### src/rtl/card_dispatch_arbiter.sv
// Card deck arbiter: grants the deck to player or dealer, runs the draw/return
// handshake and reshuffles near deck end. Optional redraw of invalid cards: CARD_REDRAW_EN.
module card_dispatch_arbiter #(
  parameter int CARD_W         = 4,
  parameter int DECK_LATENCY   = 1,
  parameter int DECK_SIZE      = 52,
  parameter int SHUFFLE_MARGIN = 10
) (
  input  logic              i_clk,
  input  logic              i_reset_n,
  input  logic              i_playerReq,
  input  logic              i_dealerReq,
  output logic              o_playerGrant,
  output logic              o_dealerGrant,
  output logic [CARD_W-1:0] o_card,
  output logic              o_deckDraw,
  input  logic [CARD_W-1:0] i_deckCard,
  output logic              o_shuffleReq,
  input  logic              i_shuffleDone,
  output logic [5:0]        o_dealtCount,
  output logic              o_busy
);

  localparam logic [2:0] S_IDLE    = 3'd0;
  localparam logic [2:0] S_DRAW    = 3'd1;
  localparam logic [2:0] S_WAIT    = 3'd2;
  localparam logic [2:0] S_GRANT   = 3'd3;
  localparam logic [2:0] S_SHUFFLE = 3'd4;

  localparam logic       OWN_PLAYER = 1'b0;
  localparam logic       OWN_DEALER = 1'b1;

  localparam logic [6:0] SHUF_AT  = 7'(DECK_SIZE - SHUFFLE_MARGIN);
  localparam logic [2:0] LAT_LOAD = 3'(DECK_LATENCY - 1);

  logic [2:0]        state;
  logic              owner;
  logic              last_grant;
  logic [2:0]        lat_cnt;
  logic [CARD_W-1:0] card;
  logic [5:0]        dealt;
`ifdef CARD_REDRAW_EN
  logic [1:0]        bad_cnt;
`endif

  logic       need_shuffle;
  logic       any_req;
  logic       winner;
  logic [5:0] dealt_inc;

  assign need_shuffle = {1'b0, dealt} >= SHUF_AT;
  assign any_req      = i_playerReq | i_dealerReq;
  // On a tie the side that did not win last time takes the deck.
  assign winner       = (i_playerReq & i_dealerReq) ? ~last_grant : ~i_playerReq;
  assign dealt_inc    = (dealt == 6'd63) ? dealt : dealt + 6'd1;

  always_ff @(posedge i_clk or negedge i_reset_n) begin
    if (!i_reset_n) begin
      state      <= S_IDLE;
      owner      <= OWN_PLAYER;
      last_grant <= OWN_DEALER;
      lat_cnt    <= '0;
      card       <= '0;
      dealt      <= '0;
`ifdef CARD_REDRAW_EN
      bad_cnt    <= '0;
`endif
    end else begin
      case (state)
        S_IDLE: begin
          if (need_shuffle) begin
            state <= S_SHUFFLE;
          end else if (any_req) begin
            owner <= winner;
            state <= S_DRAW;
          end
        end
        S_DRAW: begin
          lat_cnt <= LAT_LOAD;
          state   <= S_WAIT;
        end
        S_WAIT: begin
          if (lat_cnt != 3'd0) begin
            lat_cnt <= lat_cnt - 3'd1;
          end else begin
`ifdef CARD_REDRAW_EN
            // A zero card is unusable: burn it and draw again, or give up and reshuffle.
            if (i_deckCard == '0) begin
              dealt <= dealt_inc;
              if (bad_cnt == 2'd2) begin
                bad_cnt <= '0;
                state   <= S_SHUFFLE;
              end else begin
                bad_cnt <= bad_cnt + 2'd1;
                state   <= S_DRAW;
              end
            end else begin
              card    <= i_deckCard;
              bad_cnt <= '0;
              state   <= S_GRANT;
            end
`else
            card  <= i_deckCard;
            state <= S_GRANT;
`endif
          end
        end
        S_GRANT: begin
          dealt      <= dealt_inc;
          last_grant <= owner;
          state      <= S_IDLE;
        end
        S_SHUFFLE: begin
          if (i_shuffleDone) begin
            dealt <= '0;
            state <= S_IDLE;
          end
        end
        default: state <= S_IDLE;
      endcase
    end
  end

  assign o_playerGrant = (state == S_GRANT) && (owner == OWN_PLAYER);
  assign o_dealerGrant = (state == S_GRANT) && (owner == OWN_DEALER);
  assign o_deckDraw    = (state == S_DRAW);
  assign o_shuffleReq  = (state == S_SHUFFLE);
  assign o_busy        = (state != S_IDLE);
  assign o_card        = card;
  assign o_dealtCount  = dealt;

endmodule

### config.mk
export PLATFORM = asap7
export DESIGN_NAME = card_dispatch_arbiter
export DESIGN_NICKNAME = d
export VERILOG_FILES = /design/src/rtl/card_dispatch_arbiter.sv
export SDC_FILE = /design/constraint.sdc
export NUM_CORES = 1
export LEC_CHECK = 0
export BUFFER_PORTS_ARGS = -buffer_cell BUFx2_ASAP7_75t_R
export CAP_MARGIN = 40
export CORE_MARGIN = 1
export CORE_UTILIZATION = 54
export CORNER = BC
export DETAILED_ROUTE_END_ITERATION = 12
export PLACE_DENSITY = 0.8
export SETUP_SLACK_MARGIN = 30.0
export SLEW_MARGIN = 20
export SYNTH_ARGS = -nofsm -noshare
export SYNTH_HDL_FRONTEND = slang
export SYNTH_SLANG_ARGS = --single-unit
### constraint.sdc
# times in ps, capacitances in fF
create_clock -name i_clk -period 205 [get_ports i_clk]
set_clock_uncertainty 10 [all_clocks]
set_input_delay 0 -clock i_clk [delete_from_list [all_inputs] [get_ports i_clk]]
set_output_delay 0 -clock i_clk [all_outputs]
set_load 3 [all_outputs]
==> results of run 1 <==
[stage by stage]
step	total power, uW	area [sq um]	utilization (%)	setup slack, ps
global route	961.9	21.81	82.02	27.70
CTS	889.0	21.18	79.66	29.58
detailed placement	768.9	18.47	69.46	17.05
finish	933.0	21.81	82.02	30.69
global placement	759.9	18.47	69.46	21.48
floorplan	663.2	15.63	-	23.19
[repair_timing]
item	CTS	global route
gates resized for setup	4	4
endpoints found under the setup margin	9	9
endpoints found under the hold margin	26	0
pin swaps	0	4
setup buffers	4	6
hold buffers	25	0
[cells in the mapped netlist (all sizes together)]
master / count / area, sq um
DFFASRHQN: 18 / 6.823
TIEHI: 1 / 0.04374
INV: 19 / 0.8311
OR3: 4 / 0.4082
NOR2: 5 / 0.4374
AND3: 6 / 0.5249
OA211: 1 / 0.1166
AO221: 2 / 0.3208
AOI211: 1 / 0.1750
AO32: 2 / 0.2333
AND5: 1 / 0.1166
AND2: 5 / 0.4374
AO21: 6 / 0.5249
BUF: 5 / 0.4666
OAI22: 1 / 0.1458
OR4: 2 / 0.2041
OA21: 10 / 1.021
OAI21: 3 / 0.3499
AND4: 2 / 0.2187
OR5: 2 / 0.2333
OR2: 1 / 0.08748
AOI21: 4 / 0.4666
NAND2: 6 / 0.5249
NAND3: 1 / 0.1604
[metal layers]
metal / vias up / routed length (um) / global-route usage [%] / part of all wire [%]
M6: 0 / 0 / 0 / 0
M3: 93 / 196 / 20.24 / 55
M2: 718 / 102 / 16.54 / 29
M7: - / 0 / 0 / 0
M4: 16 / 43 / 2.600 / 12
M5: 0 / 11 / 2.492 / 3.1
M1: 509 / - / - / -
[area by class of cell]
| type | instances | area (sq um) |
|---|---|---|
| inverters | 19 | 0.8602 |
| clock buffers | 4 | 0.3937 |
| flip-flops and latches | 18 | 6.823 |
| well taps | 38 | 1.108 |
| fillers | 129 | 4.782 |
| tie cells | 18 | 0.7873 |
| multi-input cells | 65 | 6.926 |
| repair buffers | 64 | 4.913 |
[worst max-delay path by stage]
| stage | depth (start not counted) | slack [ps] | end | start |
|---|---|---|---|---|
| global route | 4 | 28 | o_dealtCount[2] | o_dealtCount[2] |
| floorplan | 4 | 23 | o_dealtCount[2] | o_dealtCount[3] |
| CTS | 4 | 30 | o_dealtCount[2] | o_dealtCount[3] |
| global placement | 4 | 21 | o_dealtCount[2] | o_dealtCount[1] |
| detailed placement | 4 | 17 | o_dealtCount[2] | o_dealtCount[1] |
| finish | 4 | 31 | o_dealtCount[2] | o_dealtCount[2] |
[power by group]
| part | switching, uW | internal, uW | total [uW] |
|---|---|---|---|
| sequential | 46.9 | 207 | 254 |
| combinational | 301 | 294 | 594 |
| clock | 42.9 | 41.8 | 84.7 |
[critical path: stages (launching register included)]
cell         delay [ps]
DFFASRHQNx1          46
OR4x1                34
OR3x2                29
AOI21x1              17
AO221x2              27
[kinds of logic after synthesis]
logic type             Yosys count  synth area share, %
AOI/OAI and AO/OA               30                22.55
other                            1               0.2941
buffers and inverters           24                8.725
DFF                             18                45.88
and+or+nand+nor                 35                22.55
[sequential cells by signal, indices dropped and copies added (netlist names)]
register      flops
last_grant        1
o_card            4
lat_cnt           3
state             3
owner             1
o_dealtCount      6
==> results.cfg, run 1 <==
[worst_hold_path]
min_path_cells = 6
worstHoldStart = i_playerReq
hold_path_class = input port to register
min_to = owner

[detailed_routing]
drt_wl_total_um = 354
drt_iter0_drc = 19
drc = 0
wl_per_cell_um = 1.566
vias = 1336
antenna_left = 0
viasPerCell = 5.912
first_pass_iters = 4

[placement]
gp_congestion = 0.5233
numPlacedInstances = 187
dp_hpwl_um = 227.1
io_buffers = 23

[setup_path]
critical_path_class = register to register
path_max_fanout = 5
worstPathRequired_ps = 219
worstPathArrival_ps = 188
startpoint_type = register
r2r_start = o_dealtCount[2]
rr_worst_depth = 4
end_kind = register
reg2reg_to = o_dealtCount[2]
r2r_slack_ps = 31

[sta]
maxSlewHeadroom_pct = 81.53
drv_slew = 0
period_share_pct = 85.03
rsz0062_at_grt = true
tightest_slew_ps = 59.12
whs_ps = 2.190
fmaxAchievable_mhz = 5737
finalSetupTns_ps = 0
finalHoldViolations = 0
finalSetupViolCount = 0
period_needed_ps = 174.3

[global_route]
grt_pass1_vias = 1298
grt_pass1_wl_um = 570
grt_max_degree = 19
track_usage_pct = 8.659
grt-ovfl-total = 0

[cells_and_area]
layout_commonest_cell = BUFx2
n_antenna_cell = 0
area_growth_pct = 46.66
final_nets = 198
layout-drive-gt1-share_pct = 51.60
instances_no_fill = 226
final_cell_mix = BUFx2, DFFASRHQNx1, TIEHIx1

[floorplan]
ioPinCount = 24
dieHeight_um = 7.247
start_util_pct = 55.92
coreArea_sq_um = 26.59
rows = 19
die_w_um = 7.247
die-area_sq_um = 52.52

[synthesis]
netlist_area_sq_um = 14.87
ys_seq_area_share_pct = 45.88
synth_cell_types = 29
yosysWarnings = 1
avgSynthCellArea_sq_um = 0.1377
synth_cells = 108
ys_ff_latch = 18

[power_and_ir_drop]
powerDensity_nw_per_um2 = 42770
leakagePower_uw = 0.01157
ir_worst_vdd_mv = 24.83

[run_status]
status = complete, no violations

[clocking]
htreeDepth = 1
insertion_delay_ps = 34
cts_tree = done
clkSinkCount = 18
root_buffer = BUFx2
clkSlewWorstSetupHoldPaths_ps = 24
numCtsBuffers = 3
cts_buffer_depth = 2

[job]
cap_viol_max_count = 0
(Power assumes the default switching activity.)
==> inputs of run 2 (changes only) <==
Settings changed: CORE_UTILIZATION 54 to 58, GPL_TIMING_DRIVEN set to 0, PLACE_DENSITY 0.8 to 0.85.
Clock period 205 ps to 210 ps, I/O delays scaled along.
==> results.cfg, run 2 (synthesis gave the netlist of run 1 again) <==
[floorplan]
dieHeight_um = 7.063
die_w_um = 7.063
ioPinCount = 24
coreArea_sq_um = 24.41
start_util_pct = 60.93
die-area_sq_um = 49.89
rows = 18

[global_route]
grt_pass1_wl_um = 554
grt_pass1_vias = 1267
track_usage_pct = 8.596
grt_max_degree = 19
grt-ovfl-total = 0

[detailed_routing]
first_pass_iters = 4
wl_per_cell_um = 1.652
drt_iter0_drc = 19
viasPerCell = 6.106
vias = 1386
drt_wl_total_um = 375
drc = 0
antenna_left = 0

[sta]
finalHoldViolations = 0
period_share_pct = 85.88
tightest_slew_ps = 59.69
rsz0062_at_grt = false
drv_slew = 0
maxSlewHeadroom_pct = 81.35
period_needed_ps = 180.4
finalSetupViolCount = 0
fmaxAchievable_mhz = 5545
finalSetupTns_ps = 0

[clocking]
root_buffer = BUFx2
htreeDepth = 1
cts_tree = done
clkSinkCount = 18
clkSlewWorstSetupHoldPaths_ps = 24
insertion_delay_ps = 34
cts_buffer_depth = 2
numCtsBuffers = 3

[cells_and_area]
area_growth_pct = 49.11
largest_reg_flops = 6
final_nets = 201
multi_input_area_sq_um = 6.853
layout_commonest_cell = BUFx2
fillers = 86
layout-drive-gt1-share_pct = 51.31
final_cell_area_sq_um = 22.18
seqCellArea_sq_um = 6.823
final_cell_mix = BUFx2, DFFASRHQNx1, TIEHIx1
n_antenna_cell = 0

[worst_hold_path]
hold_path_class = input port to register

[power_and_ir_drop]
powerDensity_nw_per_um2 = 42920
leakagePower_uw = 0.01186
finalPower_uw = 951.9
ir_worst_vdd_mv = 22.91

[placement]
gp_congestion = 0.5338
dp_hpwl_um = 212.9
io_buffers = 23
place_area_sq_um = 18.34

[setup_path]
startpoint_type = register
path_max_fanout = 5
critical_path_class = register to output port
worstPathArrival_ps = 170
r2r_slack_ps = 31
worstPathRequired_ps = 200
end_kind = output port

[run_status]
status = complete, no violations

[job]
cap_viol_max_count = 0
[run 2: cell count changes in the layout (fill, tap and decap cells not counted)]
cell / delta
BUFx2: +2
BUFx3: -4
BUFx4f: +1
BUFx6f: +4
NOR2x1: +1
NOR2x2: -1
OR5x1: +1
OR5x2: -1
[run 2: path summary, 6_finish.rpt]
kind / from / endpoint / cells after the start
worst min register to register: last_grant / last_grant / 1
max in group asynchronous: i_reset_n / last_grant / 5
worst min-delay path: i_playerReq / owner / 6
min in group asynchronous: i_reset_n / state[0] / 5
worst max-delay path: state[1] / o_playerGrant / 5
worst max register to register: o_dealtCount[2] / o_dealtCount[2] / 5
[run 2: layout make-up]
type | instances | area share, %
tap | 36 | 4.734
timing repair buffer | 62 | 21.70
multi-input combinational | 65 | 30.90
buffer | 5 | 2.696
tie | 18 | 3.550
clock buffer | 4 | 1.775
inverter | 19 | 3.879
sequential | 18 | 30.77
[run 2: what timing repair did]
item                                    CTS  global route
endpoints found under the setup margin   13            10
gates resized for setup                   5             5
pin swaps                                 4             5
hold endpoints to repair                 26             0
setup buffers                            11             3
hold buffers                             25             0
[run 2: worst max-delay path, cell delays in order, from the launching register on]
cell,delay (ps)
DFFASRHQNx1,47
BUFx6f,18
INVx2,10
AND3x4,24
AND2x2,18
BUFx2,17
[run 2: layer usage]
layer	routed length [um]	share of wire (%)	track usage, %
M2	117	31	16.83
M4	37	9.9	2.504
M5	13	3.5	1.792
M7	0	0	0
M6	0	0	0
M3	207	55	20.28
[run 2: report_power, final]
group	internal, uW	switching, uW	total, uW	leakage [uW]
sequential	202	45.4	248	0.00209
clock	40.8	40.9	81.7	0.000283
combinational	317	306	623	0.00949
total	560	392	952	0.0119
[run 2: per-stage QoR]
step / setup WS [ps] / hold slack (ps) / instances / util [%]
2_1_floorplan: 28.19 / -35.79 / 125 / -
3_3_place_gp: 20.12 / -2.426 / 184 / 75.15
3_5_place_dp: 20.23 / -2.153 / 184 / 75.15
4_1_cts: 28.10 / 1.748 / 224 / 88.65
5_1_grt: 26.77 / 1.678 / 227 / 90.86
6_report: 29.64 / 2.855 / 227 / 90.86
==> inputs of run 3 (changes only) <==
Settings changed: CELL_PAD_IN_SITES_DETAIL_PLACEMENT set to 1, CELL_PAD_IN_SITES_GLOBAL_PLACEMENT set to 1, CORE_UTILIZATION 58 to 46, PLACE_DENSITY 0.85 to unset, PLACE_DENSITY_LB_ADDON set to 0.1.
==> results.cfg, run 3 <==
[clocking]
clkSinkCount = 18
numCtsBuffers = 3
cts_buffer_depth = 2
root_buffer = BUFx2
htreeDepth = 1

[run_status]
status = stopped before the end
firstError = [ERROR DPL-0033] detailed placement checks failed during check placement.
lastStage = global routing (5_1_grt)

[synthesis]
avgSynthCellArea_sq_um = 0.1377
yosysTopAreaCell = DFFASRHQNx1
synth_compound_area_share_pct = 22.55
ys_ff_latch = 18
yosysWarnings = 1
synthAdderAreaFrac_pct = 0
synthMostInstantiatedCell = INVx1
synth_comb_area_leader = simple AND/OR/NAND/NOR gates
async_flop_share_pct = 100.0
synth_common_cells = INVx1, DFFASRHQNx1, OA21x2
ys_seq_area_share_pct = 45.88
yosys.area_share.simple_pct = 22.55
yosys_most_used_dff = DFFASRHQNx1
ys_top_cells_by_area = DFFASRHQNx1, OA21x2, INVx1
netlist_area_sq_um = 14.87
synthXorXnorAreaFrac_pct = 0
synth_cells = 108
yosys.area.top_type_share_pct = 45.88
synth_cell_types = 29

[floorplan]
start_util_pct = 49.04
dieHeight_um = 7.685
die_w_um = 7.685
rows = 20
ioPinCount = 24

[placement]
dp_hpwl_um = 245.4
io_buffers = 23
numPlacedInstances = 188
gp_congestion = 0.4909

[global_route]
grt_max_degree = 19

[sta]
crit_endpoint = o_dealtCount[2]$_DFFE_PN0P_/D
worst-ep-kind = register input
## run 3: cell counts after synthesis
No cell type changed its count.
## run 3: per-stage QoR
step / cell area [sq um] / setup WS [ps]
3_3_place_gp: 18.46 / 20.55
4_1_cts: 21.61 / 26.29
2_1_floorplan: 15.62 / 28.19
3_5_place_dp: 18.46 / 17.19
## run 3: repair_timing
| item | 4_1_cts |
|---|---|
| endpoints found under the setup margin | 13 |
| pin swaps | 3 |
| hold buffers | 25 |
| gates resized for setup | 7 |
| hold endpoints to repair | 26 |
| setup buffers | 8 |
## run 3: logic make-up after synthesis
| group | count (synthesis) |
|---|---|
| and+or+nand+nor | 35 |
| AOI/OAI and AO/OA | 30 |
| buffers and inverters | 24 |
| DFF | 18 |
| other | 1 |
==> inputs of run 4 (changes only) <==
Settings changed: CELL_PAD_IN_SITES_DETAIL_PLACEMENT 1 to unset, CELL_PAD_IN_SITES_GLOBAL_PLACEMENT 1 to unset, CORE_AREA set to 1 1 9.1 9.3, CORE_MARGIN 1 to unset, CORE_UTILIZATION 46 to unset, DIE_AREA set to 0 0 10.1 10.3, PLACE_DENSITY_LB_ADDON 0.1 to 0.15, SETUP_SLACK_MARGIN 30.0 to unset.
==> results.cfg, run 4 (synthesis gave the netlist of run 1 again) <==
[power_and_ir_drop]
ir_worst_vdd_mv = 4.341
p_int_uw = 511.8
p_seq_share_pct = 29.3
pwr-share-clk_pct = 9.5
power_switching_share_pct = 41.35
powerDensity_nw_per_um2 = 40580
switchingPower_uw = 360.9
comb_power_share_pct = 61.1
leakagePower_uw = 0.01033

[global_route]
grt_max_degree = 19
track_usage_pct = 3.935
grt-ovfl-total = 0
grt_pass1_wl_um = 538
grt_pass1_vias = 1209

[setup_path]
worstPathArrival_ps = 188
critical_path_class = register to output port
startpoint_type = register
critPathTopFamily = buffers and inverters
slowest_delay_ps = 42
crit_slowest_cell = DFFASRHQNx1
crit_chain = BUFx3 > INVx1 > AND3x1 > AND2x2 > BUFx2
worstPathRequired_ps = 200
r2r_slack_ps = 14
end_kind = output port
cp_num_buf_inv = 3
path_max_fanout = 10

[job]
cap_viol_max_count = 0

[placement]
dp_hpwl_um = 240.6
pre_cts_slack_ps = 16.44
io_buffers = 23
gp_congestion = 0.4906

[cells_and_area]
area_growth_pct = 44.60
largest_reg_flops = 6
n_antenna_cell = 0
layout_commonest_cell = BUFx2
multi_input_area_sq_um = 6.707
utilization_pct = 33.00
seqCellArea_sq_um = 6.823
layout-drive-gt1-share_pct = 45.56
final_cell_mix = BUFx2, INVx1, DFFASRHQNx1, TIEHIx1, OA21x2
final_nets = 190
fillers = 352

[sta]
period_needed_ps = 197.7
tightest_slew_ps = 62.66
fin_ws_ps = 12.31
rsz0062_at_grt = false
finalSetupTns_ps = 0
whs_ps = 4.147
fmaxAchievable_mhz = 5058
drv_slew = 0
maxSlewHeadroom_pct = 80.42
finalSetupViolCount = 0
finalHoldViolations = 0
period_share_pct = 94.14

[clocking]
insertion_delay_ps = 34
clkSinkCount = 18
htreeDepth = 1
cts-resized-gates = 0
numCtsBuffers = 3
cts_buffer_depth = 2
root_buffer = BUFx2
cts_tree = done
clkSlewWorstSetupHoldPaths_ps = 23

[detailed_routing]
drt_iter0_drc = 14
vias = 1201
drc = 0
viasPerCell = 5.004
first_pass_iters = 3
wl_per_cell_um = 1.338
drt_wl_total_um = 321
antenna_left = 0

[worst_hold_path]
hold_path_class = input port to register

[floorplan]
die-area_sq_um = 104.0
coreArea_sq_um = 65.17
die_w_um = 10.10
dieHeight_um = 10.30
start_util_pct = 22.82
rows = 30
ioPinCount = 24

[run_status]
status = complete, no violations
## run 4: tightest hold or removal path, cell delays in order
cell    delay, ps
BUFx2          10
BUFx2          12
BUFx2          12
OA21x2         15
BUFx2          12
## run 4: repair_timing
item                                   CTS  global route
setup buffers                            0             2
setup endpoints to repair                0             1
endpoints found under the hold margin   26             0
hold buffers                            26             0
## run 4: worst paths after layout
kind / from / to / cells after the start
max in group asynchronous: i_reset_n / last_grant / 5
setup reg to reg: state[2] / o_card[0] / 7
min in group asynchronous: i_reset_n / o_dealtCount[0] / 5
hold / removal: i_deckCard[2] / o_card[2] / 5
hold reg to reg: last_grant / last_grant / 1
setup / recovery: state[1] / o_playerGrant / 5
## run 4: per-stage QoR
step | std cells | power [uW] | cell area (sq um)
CTS | 238 | 870.0 | 21.33
global placement | 208 | 742.9 | 19.04
global route | 240 | 909.9 | 21.51
finish | 240 | 872.7 | 21.51
floorplan | 125 | 646.3 | 15.62
detailed placement | 208 | 747.9 | 19.04
## run 4: cell type report
type,count,share of cell area (%)
Buffer,5,2.169
Tie cell,18,3.661
Clock buffer,4,1.831
Tap cell,60,8.136
Inverter,19,3.864
Timing Repair Buffer,51,17.42
Sequential cell,18,31.73
Multi-Input combinational cell,65,31.19
## run 4: power by group through the flow
| stage | logic [uW] | registers (uW) | clock network (uW) |
|---|---|---|---|
| 4_1_cts | 523 | 262 | 85.4 |
| 3_5_place_dp | 482 | 266 | 0 |
| 3_3_place_gp | 478 | 265 | 0 |
| 5_1_grt | 559 | 262 | 88.8 |
| 2_1_floorplan | 388 | 258 | 0 |
| 6_report | 534 | 256 | 83.0 |
## run 4: layer usage
metal / vias to the layer above / global-route usage, % / wire [um]
M7: - / 0 / 0
M6: 0 / 0 / 0
M5: 0 / 1.907 / 13
M4: 13 / 0.9554 / 16
M3: 42 / 7.782 / 154
M2: 653 / 8.545 / 136
M1: 493 / - / -
